This design was run with a modified .lib file in place of the original IHP SG13G2 PDK's. Gate delays, capacitances and power were changed (see the excerpt below), so these are not the results of the original IHP SG13G2. The PDK's .lef, .gds and wire RC files are unchanged.

<file path="src/rtl/nora_mst_arbiter_pkg.sv">
// Shared constants and types for the NORA master-port arbiter and its round-robin picker.
package nora_mst_arbiter_pkg;

    localparam int NORA_ADDR_W = 24;
    localparam int NORA_DATA_W = 8;
    localparam int OWNER_W     = 3;

    localparam logic [NORA_DATA_W-1:0] NORA_ERR_DATA = 8'hFF;

    localparam logic [1:0] ST_IDLE  = 2'd0;
    localparam logic [1:0] ST_GRANT = 2'd1;
    localparam logic [1:0] ST_DRAIN = 2'd2;

    // Request as seen by the bus controller; other is already masked by sram.
    typedef struct packed {
        logic [NORA_ADDR_W-1:0] addr;
        logic [NORA_DATA_W-1:0] data;
        logic                   rwn;
        logic                   sram;
        logic                   other;
    } nora_req_t;

endpackage

</file>
<file path="src/rtl/nora_mst_arbiter_rr_pick.sv">
// Combinational round-robin picker: first requester at or after ptr, wrapping to the lowest index.
module nora_mst_arbiter_rr_pick
    import nora_mst_arbiter_pkg::*;
#(
    parameter int N = 3
) (
    input  logic [N-1:0]       req,
    input  logic [OWNER_W-1:0] ptr,
    output logic [OWNER_W-1:0] idx,
    output logic               vld
);

    logic [N-1:0]       upper_s;
    logic [OWNER_W-1:0] up_idx_s;
    logic [OWNER_W-1:0] any_idx_s;

    // Requesters at or above the pointer take precedence over wrapped ones.
    always_comb begin
        upper_s   = '0;
        up_idx_s  = '0;
        any_idx_s = '0;
        for (int k = 0; k < N; k++) begin
            upper_s[k] = req[k] & (OWNER_W'(k) >= ptr);
        end
        for (int k = N - 1; k >= 0; k--) begin
            up_idx_s  = upper_s[k] ? OWNER_W'(k) : up_idx_s;
            any_idx_s = req[k]     ? OWNER_W'(k) : any_idx_s;
        end
    end

    assign idx = (|upper_s) ? up_idx_s : any_idx_s;
    assign vld = |req;

endmodule

</file>
<file path="src/rtl/nora_mst_arbiter.sv">
// Round-robin sharing of the NORA master port between N_MST masters, one access in flight,
// with a watchdog that aborts accesses the bus controller never acknowledges.
module nora_mst_arbiter
    import nora_mst_arbiter_pkg::*;
#(
    parameter int N_MST       = 3,
    parameter int TIMEOUT_CYC = 255
) (
    input  logic                         clk6x,
    input  logic                         reset,
    input  logic [N_MST-1:0]             m_req_sram_i,
    input  logic [N_MST-1:0]             m_req_other_i,
    input  logic [N_MST-1:0]             m_rwn_i,
    input  logic [N_MST-1:0]             m_lock_i,
    input  logic [NORA_ADDR_W*N_MST-1:0] m_addr_i,
    input  logic [NORA_DATA_W*N_MST-1:0] m_datawr_i,
    output logic [N_MST-1:0]             m_ack_o,
    output logic                         m_err_o,
    output logic [NORA_DATA_W-1:0]       m_datard_o,
    output logic [NORA_ADDR_W-1:0]       nora_mst_addr_o,
    output logic [NORA_DATA_W-1:0]       nora_mst_data_o,
    output logic                         nora_mst_rwn_o,
    output logic                         nora_mst_req_SRAM_o,
    output logic                         nora_mst_req_OTHER_o,
    input  logic                         nora_mst_ack_i,
    input  logic [NORA_DATA_W-1:0]       nora_mst_datard_i,
    output logic                         busy_o,
    output logic [OWNER_W-1:0]           owner_o
);

    localparam int                 CNT_W     = (TIMEOUT_CYC < 2) ? 1 : $clog2(TIMEOUT_CYC + 1);
    localparam logic [CNT_W-1:0]   CNT_LIMIT = CNT_W'(TIMEOUT_CYC);
    localparam logic [CNT_W-1:0]   CNT_MAX   = {CNT_W{1'b1}};
    localparam logic               TMO_EN    = (TIMEOUT_CYC != 0) ? 1'b1 : 1'b0;
    localparam logic [OWNER_W-1:0] LAST_MST  = OWNER_W'(N_MST - 1);

    logic [1:0]         state_r;
    logic [OWNER_W-1:0] ptr_r;
    logic [OWNER_W-1:0] owner_r;
    logic [CNT_W-1:0]   cnt_r;
    logic               lock_r;
    nora_req_t          snap_r;

    logic [N_MST-1:0]   req_s;
    logic [N_MST-1:0]   sel_hot_s;
    logic [N_MST-1:0]   own_hot_s;
    logic [OWNER_W-1:0] pick_idx_s;
    logic [OWNER_W-1:0] sel_s;
    logic               pick_vld_s;
    nora_req_t          snap_s;
    logic               owner_req_s;
    logic               owner_lock_s;
    logic               ack_s;
    logic               tmo_s;
    logic               done_s;
    logic               deliver_s;

    assign req_s = m_req_sram_i | m_req_other_i;

    nora_mst_arbiter_rr_pick #(
        .N (N_MST)
    ) u_pick (
        .req (req_s),
        .ptr (ptr_r),
        .idx (pick_idx_s),
        .vld (pick_vld_s)
    );

    // A relock in DRAIN re-snapshots the current owner instead of the picker's choice.
    assign sel_s = (state_r == ST_DRAIN) ? owner_r : pick_idx_s;

    // One-hot master selection and the request snapshot muxed from it.
    always_comb begin
        snap_s    = '0;
        sel_hot_s = '0;
        own_hot_s = '0;
        for (int k = 0; k < N_MST; k++) begin
            sel_hot_s[k] = (sel_s == OWNER_W'(k));
            own_hot_s[k] = (owner_r == OWNER_W'(k));
            snap_s.addr  = snap_s.addr | ({NORA_ADDR_W{sel_hot_s[k]}} & m_addr_i[k*NORA_ADDR_W +: NORA_ADDR_W]);
            snap_s.data  = snap_s.data | ({NORA_DATA_W{sel_hot_s[k]}} & m_datawr_i[k*NORA_DATA_W +: NORA_DATA_W]);
            snap_s.rwn   = snap_s.rwn  | (sel_hot_s[k] & m_rwn_i[k]);
            snap_s.sram  = snap_s.sram | (sel_hot_s[k] & m_req_sram_i[k]);
            snap_s.other = snap_s.other | (sel_hot_s[k] & m_req_other_i[k] & ~m_req_sram_i[k]);
        end
    end

    assign owner_req_s  = |(own_hot_s & req_s);
    assign owner_lock_s = |(own_hot_s & m_lock_i);

    // Ack beats timeout; a reset cycle never completes an access toward a master.
    assign ack_s     = (state_r == ST_GRANT) & nora_mst_ack_i & ~reset;
    assign tmo_s     = (state_r == ST_GRANT) & ~nora_mst_ack_i & ~reset & TMO_EN & (cnt_r == CNT_LIMIT);
    assign done_s    = ack_s | tmo_s;
    assign deliver_s = done_s & owner_req_s;

    assign m_ack_o = {N_MST{deliver_s}} & own_hot_s;
    assign m_err_o = deliver_s & tmo_s;

    // Read data path back to the winning master.
    always_comb begin
        if (!deliver_s) begin
            m_datard_o = '0;
        end else if (ack_s) begin
            m_datard_o = nora_mst_datard_i;
        end else begin
            m_datard_o = NORA_ERR_DATA;
        end
    end

    // Arbitration FSM, snapshot registers and saturating watchdog.
    always_ff @(posedge clk6x) begin
        if (reset) begin
            state_r <= ST_IDLE;
            ptr_r   <= '0;
            owner_r <= '0;
            cnt_r   <= '0;
            lock_r  <= 1'b0;
            snap_r  <= '0;
        end else begin
            case (state_r)
                ST_IDLE: begin
                    if (pick_vld_s) begin
                        snap_r  <= snap_s;
                        owner_r <= pick_idx_s;
                        cnt_r   <= '0;
                        state_r <= ST_GRANT;
                    end else begin
                        state_r <= ST_IDLE;
                    end
                end
                ST_GRANT: begin
                    if (done_s) begin
                        snap_r.sram  <= 1'b0;
                        snap_r.other <= 1'b0;
                        lock_r       <= owner_lock_s;
                        state_r      <= ST_DRAIN;
                    end else if (cnt_r != CNT_MAX) begin
                        cnt_r <= cnt_r + CNT_W'(1);
                    end else begin
                        cnt_r <= cnt_r;
                    end
                end
                ST_DRAIN: begin
                    if (lock_r && owner_req_s) begin
                        snap_r  <= snap_s;
                        cnt_r   <= '0;
                        state_r <= ST_GRANT;
                    end else begin
                        ptr_r   <= (owner_r == LAST_MST) ? '0 : owner_r + OWNER_W'(1);
                        state_r <= ST_IDLE;
                    end
                end
                default: begin
                    state_r <= ST_IDLE;
                end
            endcase
        end
    end

    assign nora_mst_addr_o      = snap_r.addr;
    assign nora_mst_data_o      = snap_r.data;
    assign nora_mst_rwn_o       = snap_r.rwn;
    assign nora_mst_req_SRAM_o  = snap_r.sram;
    assign nora_mst_req_OTHER_o = snap_r.other;
    assign busy_o               = (state_r != ST_IDLE);
    assign owner_o              = owner_r;

endmodule

</file>
<file path="config.mk">
export PLATFORM = ihp-sg13g2
export DESIGN_NAME = nora_mst_arbiter
export DESIGN_NICKNAME = d
export VERILOG_FILES = /design/src/rtl/nora_mst_arbiter_pkg.sv /design/src/rtl/nora_mst_arbiter_rr_pick.sv /design/src/rtl/nora_mst_arbiter.sv
export SDC_FILE = /design/constraint.sdc
export NUM_CORES = 1
export LEC_CHECK = 0
export ABC_AREA = 1
export CAP_MARGIN = 30
export CORE_MARGIN = 24
export CORE_UTILIZATION = 64
export CTS_CLUSTER_SIZE = 8
export DETAILED_ROUTE_END_ITERATION = 10
export DONT_BUFFER_PORTS = 1
export LIB_FILES = /design/modified/sg13g2_stdcell_typ_1p20V_25C.lib
export PLACE_DENSITY = 0.78
export SETUP_SLACK_MARGIN = 0.05
export SLEW_MARGIN = 30
export SYNTH_ARGS = -nofsm -noshare
export SYNTH_HDL_FRONTEND = slang
export SYNTH_HIERARCHICAL = 1
export SYNTH_SLANG_ARGS = --single-unit
export TNS_END_PERCENT = 5
</file>
<file path="constraint.sdc">
create_clock -name clk6x -period 1.6 [get_ports clk6x]
set_clock_uncertainty 0.05 [all_clocks]
set_input_delay 0.16 -clock clk6x [delete_from_list [all_inputs] [get_ports clk6x]]
set_output_delay 0.16 -clock clk6x [all_outputs]
set_load 0.02 [all_outputs]
</file>
<file path="ihp-sg13g2_excerpts/config.mk">
# Some lines of ihp-sg13g2/config.mk
# A value set with ?= is a default, which the design's own settings replace.
export DONT_USE_CELLS += \
sg13g2_lgcp_1 \
sg13g2_sighold \
sg13g2_slgcp_1 \
sg13g2_dfrbp_2
export IO_PLACER_V ?= Metal2
export IO_PLACER_H ?= Metal3
export CORE_MARGIN ?= 17.5
export PLACE_DENSITY ?= 0.65
export MIN_ROUTING_LAYER    ?= Metal2
export MAX_ROUTING_LAYER    ?= Metal5
</file>
<file path="ihp-sg13g2_excerpts/tech.lef">
# Some lines of ihp-sg13g2/lef/sg13g2_tech.lef
LAYER Metal1
  TYPE ROUTING ;
  DIRECTION HORIZONTAL ;
  PITCH 0.42 ;
  WIDTH 0.16 ;
END Metal1
LAYER Metal2
  TYPE ROUTING ;
  DIRECTION VERTICAL ;
  PITCH 0.48 ;
  WIDTH 0.20 ;
END Metal2
LAYER Metal3
  TYPE ROUTING ;
  DIRECTION HORIZONTAL ;
  PITCH 0.42 ;
  WIDTH 0.20 ;
END Metal3
LAYER Metal4
  TYPE ROUTING ;
  DIRECTION VERTICAL ;
  PITCH 0.48 ;
  WIDTH 0.20 ;
END Metal4
LAYER Metal5
  TYPE ROUTING ;
  DIRECTION HORIZONTAL ;
  PITCH 0.42 ;
  WIDTH 0.20 ;
END Metal5
# Some lines of ihp-sg13g2/lef/sg13g2_stdcell.lef
SITE CoreSite
  CLASS CORE ;
  SIZE 0.48 BY 3.78 ;
END CoreSite
</file>
<file path="ihp-sg13g2_excerpts/setRC.tcl">
# Some lines of ihp-sg13g2/setRC.tcl
# kohm/um and pF/um, for estimates until the routed wires are extracted.
set_layer_rc -layer Metal2 -resistance 2.53519E-03 -capacitance 1.69121E-04
set_layer_rc -layer Metal3 -resistance 1.54329E-03 -capacitance 1.82832E-04
set_layer_rc -layer Metal4 -resistance 6.31424E-04 -capacitance 1.66454E-04
set_layer_rc -layer Metal5 -resistance 6.84051E-04 -capacitance 8.57431E-05
set_wire_rc -signal -resistance 2.07259E-03 -capacitance 1.73072E-04
set_wire_rc -clock -resistance 2.48603E-03 -capacitance 1.44812E-04
</file>
<file path="ihp-sg13g2_excerpts/modified/cells.lib">
/* modified .lib (not the original values) */
/* Excerpt of the modified library that the flow read. It holds, for a selection of cell families,
   the type with the most instances after synthesis (run 1). It also covers part of the worst setup
   path after synthesis (run 1). Delay tables are given for some arcs of that path, cut to the rows
   and columns near its slews and loads. The other tables are samples, cut to their first index
   points. Other cells, attributes and tables are omitted. */
/* /design/modified/sg13g2_stdcell_typ_1p20V_25C.lib (modified) */
library (sg13g2_stdcell_typ_1p20V_25C) {
  delay_model : table_lookup;
  capacitive_load_unit (1,pf);
  leakage_power_unit : "1pW";
  time_unit : "1ns";
  voltage_unit : "1V";
  input_threshold_pct_fall : 50;
  input_threshold_pct_rise : 50;
  nom_voltage : 1.2;
  output_threshold_pct_fall : 50;
  output_threshold_pct_rise : 50;
  slew_lower_threshold_pct_fall : 20;
  slew_lower_threshold_pct_rise : 20;
  slew_upper_threshold_pct_fall : 80;
  slew_upper_threshold_pct_rise : 80;
  power_lut_template (POWER_7x7ds1) {
    variable_1 : input_transition_time;
    variable_2 : total_output_net_capacitance;
  }
  lu_table_template (TIMING_DELAY_7x7ds1) {
    variable_1 : input_net_transition;
    variable_2 : total_output_net_capacitance;
  }
  power_lut_template (passive_POWER_7x1ds1) {
    variable_1 : input_transition_time;
  }
  cell (sg13g2_a21oi_1) {
    area : 9.072;
    cell_leakage_power : 248.415;
    pin (Y) {
      direction : "output";
      function : "!((A1*A2)+B1)";
      timing () {
        related_pin : "A1";
        timing_sense : negative_unate;
        timing_type : combinational;
        cell_rise (TIMING_DELAY_7x7ds1) {
          index_1 ("0.0186, 0.0966, 0.174");
          index_2 ("0.001, 0.0234, 0.039");
          values ( \
            "0.0501939, 0.191212, 0.287548", \
            "0.0777331, 0.225943, 0.322732", \
            "0.0928082, 0.255144, 0.353164" \
          );
        }
      }
    }
    pin (A1) {
      direction : "input";
      capacitance : 0.00349615;
    }
    pin (A2) {
      direction : "input";
      capacitance : 0.00353741;
    }
    pin (B1) {
      direction : "input";
      capacitance : 0.00333882;
    }
  }
  cell (sg13g2_buf_1) {
    area : 7.2576;
    pin (X) {
      direction : "output";
      function : "A";
      timing () {
        related_pin : "A";
        timing_sense : positive_unate;
        timing_type : combinational;
        cell_rise (TIMING_DELAY_7x7ds1) {
          index_1 ("0.0186, 0.0966, 0.174, 0.3294");
          index_2 ("0.0234, 0.039");
          values ( \
            "0.159135, 0.21927", \
            "0.205935, 0.266167", \
            "0.235675, 0.295793", \
            "0.279732, 0.339737" \
          );
        }
      }
    }
    pin (A) {
      direction : "input";
      capacitance : 0.00194652;
    }
  }
  cell (sg13g2_buf_4) {
    area : 14.5152;
    cell_leakage_power : 755.673;
    pin (X) {
      direction : "output";
      function : "A";
    }
    pin (A) {
      direction : "input";
      capacitance : 0.00318385;
    }
  }
  cell (sg13g2_buf_8) {
    area : 23.5872;
    pin (X) {
      direction : "output";
      function : "A";
      timing () {
        related_pin : "A";
        timing_sense : positive_unate;
        timing_type : combinational;
        cell_fall (TIMING_DELAY_7x7ds1) {
          index_1 ("0.0186, 0.0966, 0.174");
          index_2 ("0.001, 0.1872");
          values ( \
            "0.0869963, 0.177446", \
            "0.138273, 0.230392", \
            "0.172413, 0.267519" \
          );
        }
      }
    }
    pin (A) {
      direction : "input";
      capacitance : 0.00736657;
    }
  }
  cell (sg13g2_dfrbpq_1) {
    area : 48.9888;
    cell_leakage_power : 1123.14;
    pin (Q) {
      direction : "output";
      function : "IQ";
      timing () {
        related_pin : "CLK";
        timing_sense : non_unate;
        timing_type : rising_edge;
        cell_rise (TIMING_DELAY_7x7ds1) {
          index_1 ("0.0186, 0.0966");
          index_2 ("0.001, 0.0234");
          values ( \
            "0.196953, 0.279161", \
            "0.244293, 0.327225" \
          );
        }
      }
    }
    pin (CLK) {
      direction : "input";
      capacitance : 0.00240962;
      internal_power () {
        rise_power (passive_POWER_7x1ds1) {
          index_1 ("0.0186, 0.0966");
          values ( \
            "0.0107154, 0.0103407" \
          );
        }
      }
    }
    pin (D) {
      direction : "input";
      capacitance : 0.00123507;
    }
    pin (RESET_B) {
      direction : "input";
      capacitance : 0.00442539;
    }
    ff (IQ,IQN) {
      clear : "RESET_B'";
      clocked_on : "CLK";
      next_state : "D";
    }
  }
  cell (sg13g2_inv_1) {
    area : 5.4432;
    cell_leakage_power : 90.0946;
    pin (Y) {
      direction : "output";
      function : "!(A)";
      timing () {
        related_pin : "A";
        timing_sense : negative_unate;
        timing_type : combinational;
        cell_rise (TIMING_DELAY_7x7ds1) {
          index_1 ("0.0186, 0.0966, 0.174");
          index_2 ("0.001, 0.0234, 0.039");
          values ( \
            "0.0191252, 0.0789541, 0.119167", \
            "0.0370451, 0.118462, 0.160278", \
            "0.0459971, 0.149758, 0.19645" \
          );
        }
      }
    }
    pin (A) {
      direction : "input";
      capacitance : 0.00324022;
    }
  }
  cell (sg13g2_nand2_1) {
    area : 7.2576;
    cell_leakage_power : 166.553;
    pin (Y) {
      direction : "output";
      function : "!(A*B)";
      internal_power () {
        related_pin : "B";
        rise_power (POWER_7x7ds1) {
          index_1 ("0.0186, 0.0966");
          index_2 ("0.001, 0.0234");
          values ( \
            "0.00170715, 0.00183627", \
            "0.00157364, 0.00171714" \
          );
        }
      }
    }
    pin (A) {
      direction : "input";
      capacitance : 0.00251076;
    }
    pin (B) {
      direction : "input";
      capacitance : 0.00259096;
    }
  }
  cell (sg13g2_nand2b_1) {
    area : 9.072;
    pin (Y) {
      direction : "output";
      function : "!(!A_N*B)";
      timing () {
        related_pin : "A_N";
        timing_sense : positive_unate;
        timing_type : combinational;
        cell_rise (TIMING_DELAY_7x7ds1) {
          index_1 ("0.0186, 0.0966");
          index_2 ("0.001, 0.0234");
          values ( \
            "0.0468809, 0.105807", \
            "0.076897, 0.136336" \
          );
        }
      }
    }
    pin (A_N) {
      direction : "input";
      capacitance : 0.0019507;
    }
    pin (B) {
      direction : "input";
      capacitance : 0.00263207;
    }
  }
  cell (sg13g2_nand3_1) {
    area : 9.072;
    pin (Y) {
      direction : "output";
      function : "!(A*B*C)";
      timing () {
        related_pin : "A";
        timing_sense : negative_unate;
        timing_type : combinational;
        cell_rise (TIMING_DELAY_7x7ds1) {
          index_1 ("0.0186, 0.0966");
          index_2 ("0.001, 0.0234, 0.039");
          values ( \
            "0.0230567, 0.0804485, 0.119363", \
            "0.0443648, 0.119131, 0.159297" \
          );
        }
      }
    }
    pin (A) {
      direction : "input";
      capacitance : 0.0025054;
    }
    pin (B) {
      direction : "input";
      capacitance : 0.00261826;
    }
    pin (C) {
      direction : "input";
      capacitance : 0.00259188;
    }
  }
  cell (sg13g2_nor2_1) {
    area : 7.2576;
    cell_leakage_power : 179.115;
    pin (Y) {
      direction : "output";
      function : "!(A+B)";
      internal_power () {
        related_pin : "B";
        rise_power (POWER_7x7ds1) {
          index_1 ("0.0186, 0.0966, 0.174");
          index_2 ("0.001, 0.0234, 0.039");
          values ( \
            "0.00285555, 0.00338965, 0.00339286", \
            "0.00274891, 0.00306585, 0.00311126", \
            "0.0029459, 0.00303757, 0.00306191" \
          );
        }
      }
    }
    pin (A) {
      direction : "input";
      capacitance : 0.00352719;
    }
    pin (B) {
      direction : "input";
      capacitance : 0.00338611;
    }
  }
  cell (sg13g2_nor2_2) {
    area : 10.8864;
    pin (Y) {
      direction : "output";
      function : "!(A+B)";
      timing () {
        related_pin : "B";
        timing_sense : negative_unate;
        timing_type : combinational;
        cell_fall (TIMING_DELAY_7x7ds1) {
          index_1 ("0.0186, 0.0966, 0.174");
          index_2 ("0.001, 0.0234");
          values ( \
            "0.0189668, 0.045706", \
            "0.037088, 0.0835678", \
            "0.0466385, 0.108349" \
          );
        }
      }
    }
    pin (A) {
      direction : "input";
      capacitance : 0.00673185;
    }
    pin (B) {
      direction : "input";
      capacitance : 0.00650101;
    }
  }
  cell (sg13g2_nor3_1) {
    area : 9.072;
    pin (Y) {
      direction : "output";
      function : "!(A+B+C)";
      timing () {
        related_pin : "A";
        timing_sense : negative_unate;
        timing_type : combinational;
        cell_rise (TIMING_DELAY_7x7ds1) {
          index_1 ("0.0186, 0.0966");
          index_2 ("0.001, 0.0234");
          values ( \
            "0.0736959, 0.264578", \
            "0.0982464, 0.290865" \
          );
        }
      }
    }
    pin (A) {
      direction : "input";
      capacitance : 0.00349274;
    }
    pin (B) {
      direction : "input";
      capacitance : 0.00350582;
    }
    pin (C) {
      direction : "input";
      capacitance : 0.00336256;
    }
  }
  cell (sg13g2_o21ai_1) {
    area : 9.072;
    cell_leakage_power : 231.751;
    pin (Y) {
      direction : "output";
      function : "!((A1+A2)*B1)";
      timing () {
        related_pin : "A1";
        timing_sense : negative_unate;
        timing_type : combinational;
        cell_rise (TIMING_DELAY_7x7ds1) {
          index_1 ("0.0186, 0.0966");
          index_2 ("0.001, 0.0234, 0.039");
          values ( \
            "0.0989254, 0.330968, 0.489856", \
            "0.141115, 0.378927, 0.538235" \
          );
        }
      }
    }
    pin (A1) {
      direction : "input";
      capacitance : 0.00269724;
    }
    pin (A2) {
      direction : "input";
      capacitance : 0.00267248;
    }
    pin (B1) {
      direction : "input";
      capacitance : 0.0025677;
    }
  }
  cell (sg13g2_tiehi) {
    area : 7.2576;
    cell_leakage_power : 112.648;
    pin (L_HI) {
      direction : "output";
      function : "1";
    }
  }
  cell (sg13g2_xnor2_1) {
    area : 14.5152;
    cell_leakage_power : 227.877;
    pin (Y) {
      direction : "output";
      function : "!(A^B)";
      timing () {
        related_pin : "A";
        timing_sense : non_unate;
        timing_type : combinational;
        cell_rise (TIMING_DELAY_7x7ds1) {
          index_1 ("0.0186, 0.0966");
          index_2 ("0.001, 0.0234");
          values ( \
            "0.0892096, 0.305721", \
            "0.134378, 0.358476" \
          );
        }
      }
    }
    pin (A) {
      direction : "input";
      capacitance : 0.00477852;
    }
    pin (B) {
      direction : "input";
      capacitance : 0.00432506;
    }
  }
}
</file>
Results with the modified .lib:
# Yosys cells after proc, flatten, opt, wreduce, memory -nomap -nowiden
# Index checks and enable logic that the tools add are counted.
dict set report word_totals {
  regBits 52
  input_bits 119
  output_inout_bits 51
  word_cells 119
}
dict set report classes {
  n_addsub 2
  order_cmp 3
  eq_ne 13
  mux 25
  bitwise_logic 49
  reduce_logical 17
}
# operator n
set op_table {}
lappend op_table {{$and 24x24->24} 3}
lappend op_table {{$mux 35} 2}
lappend op_table {{$pmux 33 s2} 1}
lappend op_table {{$mux 8} 6}
lappend op_table {{$or 24x24->24} 2}
lappend op_table {{$and 8x8->8} 3}
lappend op_table {{$pmux 8 s3} 1}
lappend op_table {{$and 1x1->1} 22}
lappend op_table {{$mux 3} 7}
lappend op_table {{$or 8x8->8} 2}
lappend op_table {{$pmux 2 s3} 2}
lappend op_table {{$reduce_or 3->1} 4}
lappend op_table {{$and 3x3->3} 3}
lappend op_table {{$add 8x1->8 const B} 1}
lappend op_table {{$eq 8x8->1 const B} 1}
lappend op_table {{$mux 2} 4}
lappend op_table {{$ne 8x8->1 const B} 1}
lappend op_table {{$or 1x1->1} 7}
lappend op_table {{$eq 3x1->1 const B} 2}
lappend op_table {{$eq 3x2->1 const B} 2}
lappend op_table {{$ge 1x3->1 const A} 2}
lappend op_table {{$logic_not 3->1} 2}
lappend op_table {{$ne 2x2->1 const B} 3}
lappend op_table {{$not 1->1} 6}
lappend op_table {{other kinds (15)} 20}

# Depth between registers and ports, before layout
# Gate-level depths: netlist (run 1).
dict set report depth {
  depth_word 14
  depth_mapped 20
  ltp_nobuf 19
}

# Hierarchy
# Netlist (run 1), hierarchy kept.
# mod n_inst cells_per_inst area_per_inst_um2 seq_area_each_um2
set by_module_without_submodules {}
lappend by_module_without_submodules {nora_mst_arbiter 1 507 6519.1 2547.4}
lappend by_module_without_submodules {nora_mst_arbiter_rr_pick 1 23 186.9 0.0}

# Least setup slack after synthesis (run 1)
# No wires, ideal clock.
dict set report synth_timing {
  path_kind {input -> register}
  from {input port m_req_other_i[2]}
  to {register snap_r, in the netlist nora_mst_addr_o[1]}
  setup_time_ps 154
  arrival_ps 1276
  t_required_ps 1396
  setup_slack_ps 119
  path_stages 18
  n_path_buf 2
  path_cell_list {inv_1 -> nand2b_1 -> inv_2 -> nor2_2 -> nand2_2 -> nand2_1 -> nand2_1 -> nand2_1 -> inv_1 -> nand2b_1 -> nand2b_1 -> buf_8 -> nor3_1 -> buf_1 -> nand2_1 -> nand3_1 -> nor2_1 -> nor2_1}
}
dict set report synth_between {
  elab_cells_between_ends 29
  cone_classes {eq/ne: 4; mux: 11; bitwise: 8; reduce/logical: 6}
}
# element line
set synth_rtl {}
lappend synth_rtl {{from (decl)} nora_mst_arbiter.sv:12} ;# input logic [N_MST-1:0] m_req_other_i,
lappend synth_rtl {{$or 3x3->3 (*)} nora_mst_arbiter.sv:58} ;# assign req_s = m_req_sram_i | m_req_other_i;
lappend synth_rtl {{named net req_s[2]} nora_mst_arbiter.sv:44} ;# logic [N_MST-1:0] req_s;
lappend synth_rtl {{$and 1x1->1 (*)} nora_mst_arbiter_rr_pick.sv:23} ;# upper_s[k] = req[k] & (OWNER_W'(k) >= ptr);
lappend synth_rtl {{$reduce_or 3->1 (*)} nora_mst_arbiter_rr_pick.sv:31} ;# assign idx = (|upper_s) ? up_idx_s : any_idx_s;
lappend synth_rtl {{$mux 3 (*)} nora_mst_arbiter_rr_pick.sv:31}
lappend synth_rtl {{named net pick_idx_s[0]} nora_mst_arbiter.sv:47} ;# logic [OWNER_W-1:0] pick_idx_s;
lappend synth_rtl {{$mux 3 (*)} nora_mst_arbiter.sv:70} ;# assign sel_s = (state_r == ST_DRAIN) ? owner_r : pick_idx_s;
lappend synth_rtl {{$eq 3x1->1 / $logic_not 3->1 (equally long branches)} nora_mst_arbiter.sv:78} ;# sel_hot_s[k] = (sel_s == OWNER_W'(k));
lappend synth_rtl {{$and 24x24->24} nora_mst_arbiter.sv:80} ;# snap_s.addr = snap_s.addr | ({NORA_ADDR_W{sel_hot_s[k]}} & m_addr_i[k*NORA_ADDR_W +: NORA_ADDR_W]);
lappend synth_rtl {{$or 24x24->24} nora_mst_arbiter.sv:80}
lappend synth_rtl {{$or 24x24->24 (*)} nora_mst_arbiter.sv:80}
lappend synth_rtl {{$mux 35 (on tied branches)} {nora_mst_arbiter.sv:145, nora_mst_arbiter.sv:123}}
lappend synth_rtl {{$pmux 33 s2 (*)} nora_mst_arbiter.sv:121} ;# case (state_r)
lappend synth_rtl {{to (signal assigned)} nora_mst_arbiter.sv:124} ;# snap_r <= snap_s;
lappend synth_rtl {{to (signal assigned)} nora_mst_arbiter.sv:146} ;# snap_r <= snap_s;
lappend synth_rtl {{to (decl)} nora_mst_arbiter.sv:42} ;# nora_req_t snap_r;
# Mark *: on every way through the listed nets, which the timed path passes. The rest lies on a longest branch. The select of a mux whose other input is x is not followed.
# A chain may end at the register's enable or synchronous reset.

# Worst setup path in the final report (run 1)
dict set report layout_timing {
  from {register ptr_r[2]}
  to {register snap_r, in the netlist nora_mst_addr_o[0]}
}
dict set report layout_between {
  elab_cells_between_ends 23
  cone_classes {order compare: 3; eq/ne: 2; mux: 8; bitwise: 8; reduce/logical: 2}
}
# element line
set layout_rtl {}
lappend layout_rtl {{from (decl)} nora_mst_arbiter.sv:38} ;# logic [OWNER_W-1:0] ptr_r;
lappend layout_rtl {{from (signal assigned)} nora_mst_arbiter.sv:150} ;# ptr_r <= (owner_r == LAST_MST) ? '0 : owner_r + OWNER_W'(1);
lappend layout_rtl {{$ge 1x3->1} nora_mst_arbiter_rr_pick.sv:23}
lappend layout_rtl {{$and 1x1->1} nora_mst_arbiter_rr_pick.sv:23}
lappend layout_rtl {{$mux 3 (2 in series)} nora_mst_arbiter_rr_pick.sv:26} ;# up_idx_s = upper_s[k] ? OWNER_W'(k) : up_idx_s;
lappend layout_rtl {{$mux 3 (*)} nora_mst_arbiter_rr_pick.sv:31}
lappend layout_rtl {{named net pick_idx_s[0]} nora_mst_arbiter.sv:47}
lappend layout_rtl {{$mux 3 (*)} nora_mst_arbiter.sv:70}
lappend layout_rtl {{$eq 3x1->1 / $logic_not 3->1 (equally long branches)} nora_mst_arbiter.sv:78}
lappend layout_rtl {{$and 24x24->24} nora_mst_arbiter.sv:80}
lappend layout_rtl {{$or 24x24->24} nora_mst_arbiter.sv:80}
lappend layout_rtl {{$or 24x24->24 (*)} nora_mst_arbiter.sv:80}
lappend layout_rtl {{$mux 35 (on tied branches)} {nora_mst_arbiter.sv:145, nora_mst_arbiter.sv:123}}
lappend layout_rtl {{$pmux 33 s2 (*)} nora_mst_arbiter.sv:121}
# Marks and branches as above.

# Use of the excerpt's cells after synthesis (run 1)
# cell n area_um2
set synth_cells_by_type {}
lappend synth_cells_by_type {nand2_1 116 841.9}
lappend synth_cells_by_type {nand3_1 99 898.1}
lappend synth_cells_by_type {nor2_1 63 457.2}
lappend synth_cells_by_type {dfrbpq_1 52 2547.4}
lappend synth_cells_by_type {inv_1 48 261.3}
lappend synth_cells_by_type {o21ai_1 29 263.1}
lappend synth_cells_by_type {a21oi_1 17 154.2}
lappend synth_cells_by_type {nor2_2 15 163.3}
lappend synth_cells_by_type {nand2b_1 13 117.9}
lappend synth_cells_by_type {buf_4 11 159.7}
lappend synth_cells_by_type {buf_8 9 212.3}
lappend synth_cells_by_type {buf_1 7 50.8}
lappend synth_cells_by_type {nor3_1 6 54.4}
lappend synth_cells_by_type {xnor2_1 1 14.5}
lappend synth_cells_by_type {tiehi 1 7.3}
lappend synth_cells_by_type {{other types (13)} 43 502.6}
lappend synth_cells_by_type {{all cells} 530 6706.0}

# Cell delays on the worst setup path before layout (run 1)
# No wires, ideal clock.
dict set report synth_path_start {
  path_kind {input -> register}
  port_arrival_ns 0.1600
}
# cell arc edge_in_out input_transition_ns fanout output_load_pF arc_delay_ns out_arrival_ns
set synth_path_arcs {}
lappend synth_path_arcs {inv_1 {A to Y} {fall to rise} 0.0000 2 0.0062 0.0276 0.1876}
lappend synth_path_arcs {nand2b_1 {B to Y} {rise to fall} 0.0275 3 0.0113 0.0761 0.2637}
lappend synth_path_arcs {inv_2 {A to Y} {fall to rise} 0.0705 2 0.0094 0.0407 0.3044}
lappend synth_path_arcs {nor2_2 {B to Y} {rise to fall} 0.0334 1 0.0048 0.0275 0.3319}
lappend synth_path_arcs {nand2_2 {A to Y} {fall to rise} 0.0323 2 0.0051 0.0270 0.3589}
lappend synth_path_arcs {nand2_1 {A to Y} {rise to fall} 0.0254 1 0.0025 0.0346 0.3935}
lappend synth_path_arcs {nand2_1 {A to Y} {fall to rise} 0.0266 1 0.0026 0.0265 0.4200}
lappend synth_path_arcs {nand2_1 {A to Y} {rise to fall} 0.0292 1 0.0032 0.0384 0.4584}
lappend synth_path_arcs {inv_1 {A to Y} {fall to rise} 0.0295 2 0.0048 0.0321 0.4906}
lappend synth_path_arcs {nand2b_1 {A_N to Y} {rise to rise} 0.0275 1 0.0027 0.0549 0.5454}
lappend synth_path_arcs {nand2b_1 {B to Y} {rise to fall} 0.0316 1 0.0072 0.0618 0.6072}
lappend synth_path_arcs {buf_8 {A to X} {fall to fall} 0.0513 10 0.0272 0.1213 0.7286}
lappend synth_path_arcs {nor3_1 {A to Y} {fall to rise} 0.0370 3 0.0078 0.1379 0.8665}
lappend synth_path_arcs {buf_1 {A to X} {rise to rise} 0.1442 10 0.0255 0.2322 1.0987}
lappend synth_path_arcs {nand2_1 {A to Y} {rise to fall} 0.1556 1 0.0025 0.0641 1.1628}
lappend synth_path_arcs {nand3_1 {A to Y} {fall to rise} 0.0462 1 0.0035 0.0376 1.2004}
lappend synth_path_arcs {nor2_1 {B to Y} {rise to fall} 0.0362 1 0.0036 0.0320 1.2324}
lappend synth_path_arcs {nor2_1 {A to Y} {fall to rise} 0.0263 1 0.0012 0.0438 1.2762}
dict set report synth_capture {
  arrival_ns 1.2762
  t_required_ns 1.3956
  setup_slack_ns 0.1194
}

Results with the modified .lib:
==> impl_metrics.json, run 1 <==
{
  "period_minus_slack_ns": 1.85,
  "floorplan.die_area_mm2": 0.0226,
  "synthCells": 530,
  "pre_cts_slack_ns": -0.187,
  "placed_cell_area_mm2": 0.00722,
  "ir_drop_mv": 9.23,
  "initial_core_util_pct": 66.7,
  "drv_fanout": 1,
  "drive_gt1_share_pct": 17.3,
  "cts_tree": "done",
  "fin_setup_tns_ns": -6.99,
  "drtIter0Drc": 462,
  "min_period_over_period_pct": 115,
  "yosys_warnings": 4,
  "numCtsBuffers": 9,
  "fin_hold_ws_ns": 0.00651,
  "syn-cell-area_mm2": 0.00671,
  "cts_sinks": 52,
  "dr_total_vias": 4502,
  "hold_path.startpoint": "m_addr_i[59]",
  "critPathArrivalTime_ns": 1.96,
  "clkLatencyLatePin_ns": 0.33,
  "crit_required_ns": 1.72,
  "grt_use_total_pct": 12.5,
  "worstReg2RegStart": "ptr_r[2]",
  "end_kind": "flop",
  "tightest_slew_ns": 0.637,
  "via_per_inst": 6.19,
  "setup_viol": 55,
  "path_class": "reg -> reg",
  "outcome": "finished with violations",
  "final_net_count": 844,
  "cp-start-kind": "flop",
  "n_antenna_cell": 0,
  "grt_pass1_wl_mm": 30.7,
  "n_tap_cell": 0,
  "hold_viol_final": 0,
  "dr.pass1.iters": 5,
  "avgSynthCellArea_um2": 12.7,
  "maxCapViolCount": 0,
  "cts-root-buf": "buf_4",
  "die_y_um": 150,
  "relSlewSlack_pct": 74.6,
  "leakage_nw": 322,
  "area_growth_pct": 32.5,
  "setup_slack_ns": -0.247,
  "grt_pass1_vias": 4177,
  "totalWireLength_mm": 21.5,
  "crit_path_max_fanout": 6,
  "io_buffers": 0,
  "nFillCells": 317,
  "yosysSeqAreaShare_pct": 38.0,
  "gp_congestion": 0.596,
  "postLayoutCellArea_mm2": 0.00889,
  "grt_max_degree": 18,
  "crit_path_start": "ptr_r[2]",
  "violations": "max-fanout violations, negative setup slack",
  "power.density_mw_per_mm2": 395,
  "die_w_um": 150,
  "worstHoldPathType": "in -> reg",
  "antenna_found_initial": 0,
  "synth-seq-cells": 52,
  "clk_pin_slew_ns": 0.07,
  "place_hpwl_mm": 13.7,
  "maxSlewViolCount": 0,
  "drc_errors": 0,
  "coreArea_mm2": 0.0100,
  "wl_per_cell_um": 29.5,
  "max_freq_mhz": 541,
  "rsz0062_at_grt": "yes",
  "rows": 26,
  "synth_cell_types": 28,
  "clock_path_buffers": 2,
  "boundaryPins": 170,
  "grt_remaining_overflow": 0,
  "htree_levels": 3,
  "postRouteAntennaNets": 0
}
[synth_stat cells (all sizes together)]
library cell  instances  area [µm²]
tiehi                 1        7.26
nand2b               13         118
inv                  54         308
nor2b                 6        58.1
nand3                99         898
tielo                 1        7.26
nand4                 4        43.5
nand3b                1        12.7
buf                  32         468
nor2                 78         621
xnor2                 1        14.5
a21o                  2        25.4
nand2               121         896
nor3                 17         234
o21ai                29         263
a21oi                17         154
a221oi                1        14.5
dfrbpq               52        2550
dlygate4sd2           1        14.5
[layout by cell type, fill, tap and decap left out, drive strengths merged]
cell and count:
buf 124, nand2 121, nand3 99, nor2 78
dlygate4sd3 55, inv 54, tiehi 52, dfrbpq 52
o21ai 29, nor3 17, a21oi 17, nand2b 13
nor2b 6, nand4 4, a21o 2, nand3b 1
xnor2 1, a221oi 1, tielo 1
[routing by layer]
metal	GRT usage (%)	wire length, µm
Metal2	33.2	10500
Metal3	17.7	8740
Metal4	1.17	2250
Metal5	0	17
[where the power goes]
part	internal (W)	switching (W)
combinational	0.000447	0.000456
clock	0.000355	0.000273
sequential	0.00185	0.000129
total	0.00265	0.000857
[cell type report]
class | count | area (µm²) | area share (%)
sequential | 52 | 2560 | 28.8
inverter | 54 | 316 | 3.55
timing repair buffer | 166 | 2000 | 22.6
multi-input combinational | 389 | 3450 | 38.9
clock buffer | 13 | 167 | 1.88
tie | 53 | 385 | 4.33
[worst max-delay path: stages, from the launching register on]
cell and delay, ns:
dfrbpq_2 0.27, inv_2 0.03, nand3_1 0.09, nand2_1 0.06
nand2_1 0.05, inv_1 0.04, nand2b_1 0.06, nand2b_1 0.11
buf_2 0.15, nor3_1 0.15, buf_8 0.17, buf_1 0.11
buf_1 0.10, nand2_1 0.05, nand3_1 0.05, nor2_1 0.04
nor2_1 0.09
[through the flow]
stage                     std cells  utilization (%)  power (W)
final                           727             88.4    0.00351
after detailed placement        626             71.8    0.00263
after CTS                       713             85.1    0.00337
after floorplan                 581                -    0.00250
after global routing            727             88.4    0.00364
after global placement          626             71.8    0.00261
[cells by family after synthesis]
family                 synth area share (%)
other                                 0.216
buffers and inverters                  11.8
XOR/XNOR                              0.216
AO/OA/AOI/OAI                          6.82
flip-flops                             38.0
AND/OR/NAND/NOR                        43.0
[path summary, 6_finish.rpt]
check / slack, ns / depth (start not counted) / endpoint
min reg2reg: 0.34 / 2 / ptr_r[1]
max: -0.25 / 16 / nora_mst_addr_o[0]
max reg2reg: -0.25 / 16 / nora_mst_addr_o[0]
min: 0.007 / 4 / nora_mst_addr_o[11]
[registers in the layout, summed over array words and instances (netlist names)]
signal	count
nora_mst_req_OTHER_o	1
state_r	2
nora_mst_addr_o	24
nora_mst_data_o	8
cnt_r	8
owner_o	3
nora_mst_rwn_o	1
nora_mst_req_SRAM_o	1
lock_r	1
ptr_r	3
[repair_timing]
action,CTS,global route
pin swaps,4,5
gates resized for setup,38,31
hold buffers,47,8
endpoints found under the hold margin,34,14
setup endpoints to repair,47,58
setup buffers,27,11
(Power assumes the default switching activity.)
==> inputs of run 2 (changes only) <==
- BUFFER_PORTS_ARGS: unset -> -buffer_cell sg13g2_buf_2
- CORE_UTILIZATION: 64 -> 28
- DONT_BUFFER_PORTS: 1 -> unset
- PLACE_DENSITY: 0.78 -> 0.46
Results with the modified .lib:
==> run 2 against run 1 <==
The run ends with negative setup slack unresolved. Worst hold slack improved by 0.15 ns. Routed wire length decreased by 5.7%. Final area increased by 9.2%. Register-to-register slack improved by 0.20 ns. Setup slack improved by 0.20 ns. Utilization decreased by 47 points. Non-clock buffer count increased by 123. Critical path type unchanged. Critical endpoint is now nora_mst_addr_o[1].
==> impl_metrics.json, run 2 (synthesis gave the netlist of run 1 again) <==
{
  "maxSlewViolCount": 0,
  "max_freq_mhz": 605,
  "htree_levels": 3,
  "path_buf_inv": 2,
  "cpPeakStageDelay_ns": 0.26,
  "largest_reg_flops": 24,
  "crit_family": "simple AND/OR/NAND/NOR gates",
  "hold_viol_final": 0,
  "setup_viol": 29,
  "drive_gt1_share_pct": 34.9,
  "p_seq_share_pct": 48.6,
  "gp_congestion": 0.594,
  "grt_pass1_vias": 4527,
  "metal3_wirelength_mm": 9.02,
  "dr_total_vias": 4144,
  "grt_use_total_pct": 6.57,
  "final_net_count": 967,
  "pre_cts_slack_ns": -0.386,
  "cts_tree": "done",
  "numCtsBuffers": 9,
  "clock_path_buffers": 2,
  "totalWireLength_mm": 20.3,
  "period_minus_slack_ns": 1.65,
  "violations": "negative setup slack",
  "cp_cell_sequence": "nor2_2 -> nand3_1 -> nand2_1 -> nor2b_2 -> nand2_1 -> o21ai_1 -> nor2_2 -> buf_2 -> buf_2 -> nand3_1 -> nand3_1 -> nor2_1 -> nor2_1",
  "power.density_mw_per_mm2": 404,
  "busiest_layer": "Metal2",
  "rows": 40,
  "crit_path_max_fanout": 5,
  "nFillCells": 1587,
  "leakage_nw": 1760,
  "netSwitchingFraction_pct": 22.2,
  "maxCapViolCount": 0,
  "setup_slack_ns": -0.0518,
  "n_antenna_cell": 0,
  "outcome": "finished with violations",
  "combPwrFrac_pct": 27.1,
  "n_tap_cell": 0,
  "die_w_um": 203,
  "final_common_cell": "buf_2",
  "crit_required_ns": 1.65,
  "relSlewSlack_pct": 88.4,
  "initial_core_util_pct": 28.7,
  "min_period_over_period_pct": 103,
  "path_common_cell": "nand3_1",
  "die_y_um": 203,
  "grt_remaining_overflow": 0,
  "wl_per_cell_um": 23.8,
  "drc_errors": 0,
  "final_cell_mix": "199 x buf_2, 110 x nand2_1, 99 x nand3_1",
  "dr.pass1.iters": 4,
  "critPathArrivalTime_ns": 1.70,
  "coreArea_mm2": 0.0234,
  "grtUsagemetal3_pct": 10.7,
  "slowest_stage": "dfrbpq_2",
  "internal_power_w": 0.00305,
  "clk_pin_slew_ns": 0.04,
  "cp-start-kind": "flop",
  "wirelength_metal2_mm": 11.1,
  "grt_pass1_wl_mm": 30.6,
  "tightest_slew_ns": 0.292,
  "area_growth_pct": 44.6,
  "worstHoldPathType": "in -> reg",
  "use_metal4_pct": 0.0636,
  "clockPowerShare_pct": 24.3,
  "wl_metal4_um": 171,
  "place_hpwl_mm": 17.2,
  "grt_max_degree": 9,
  "antenna_found_initial": 0,
  "final_util_pct": 41.5,
  "path_class": "reg -> reg",
  "clkLatencyLatePin_ns": 0.25,
  "ctsHoldBuffers": 0,
  "floorplan.die_area_mm2": 0.0411,
  "io_buffers": 169,
  "boundaryPins": 170,
  "netSwitchingPower_w": 0.000871,
  "ir_drop_mv": 7.29,
  "cts_sinks": 52,
  "drv_fanout": 0,
  "grtUsagemetal2_pct": 16.0,
  "drtIter0Drc": 133,
  "cts-root-buf": "buf_8",
  "rsz0062_at_grt": "yes",
  "via_per_inst": 4.88,
  "postRouteAntennaNets": 0,
  "end_kind": "flop"
}
run 2: changes by cell type in the layout (fill, tap and decap cells not counted), sizes merged:
cell	change
dlygate4sd3	-55
buf	+178
run 2: layout make-up:
cell class	count	area, µm²	share of cell area, %
multi-input combinational	389	3460	35.7
timing repair buffer	289	2730	28.1
sequential	52	2560	26.4
tie	53	385	3.97
inverter	54	316	3.25
clock buffer	13	249	2.56
run 2: final timing paths:
kind | from | end | slack [ns] | cells past startpoint
max | ptr_r[0] | nora_mst_addr_o[1] | -0.05 | 13
min | m_addr_i[24] | nora_mst_addr_o[0] | 0.16 | 5
max reg2reg | ptr_r[0] | nora_mst_addr_o[1] | -0.05 | 13
min reg2reg | cnt_r[6] | cnt_r[6] | 0.34 | 3
run 2: through the flow:
stage | cells | power [W] | area, µm² | hold slack [ns] | setup TNS [ns]
after floorplan | 581 | 0.00250 | 7080 | 0.285 | 0
after global placement | 827 | 0.00291 | 8990 | 0.322 | -8.26
after detailed placement | 827 | 0.00291 | 8990 | 0.326 | -8.65
after CTS | 846 | 0.00393 | 9570 | 0.137 | -1.51
after global routing | 850 | 0.00413 | 9700 | 0.145 | -7.79
final | 850 | 0.00392 | 9700 | 0.157 | -0.518
run 2: tightest hold or removal path: stages:
cell,delay (ns)
buf_2,0.07
nand2_1,0.04
nand3_1,0.03
nor2_1,0.03
nor2_1,0.05
run 2: repair_timing:
item | 4_1_cts | 5_1_grt
setup endpoints to repair | 47 | 52
setup buffers | 6 | 4
pin swaps | 7 | 11
endpoints found under the hold margin | 0 | 0
gates resized for setup | 49 | 15
run 2: power groups by stage:
stage	clock network, W	registers [W]	logic (W)
finish	0.000950	0.00191	0.00106
global route	0.00103	0.00192	0.00118
CTS	0.000980	0.00191	0.00104
detailed placement	0	0.00193	0.000989
global placement	0	0.00192	0.000985
floorplan	0	0.00198	0.000525
run 2: routing by layer:
metal,up-vias,part of all wire (%)
Metal1,2331,-
Metal4,0,0.84
Metal2,1784,55
Metal3,29,45
Metal5,-,0
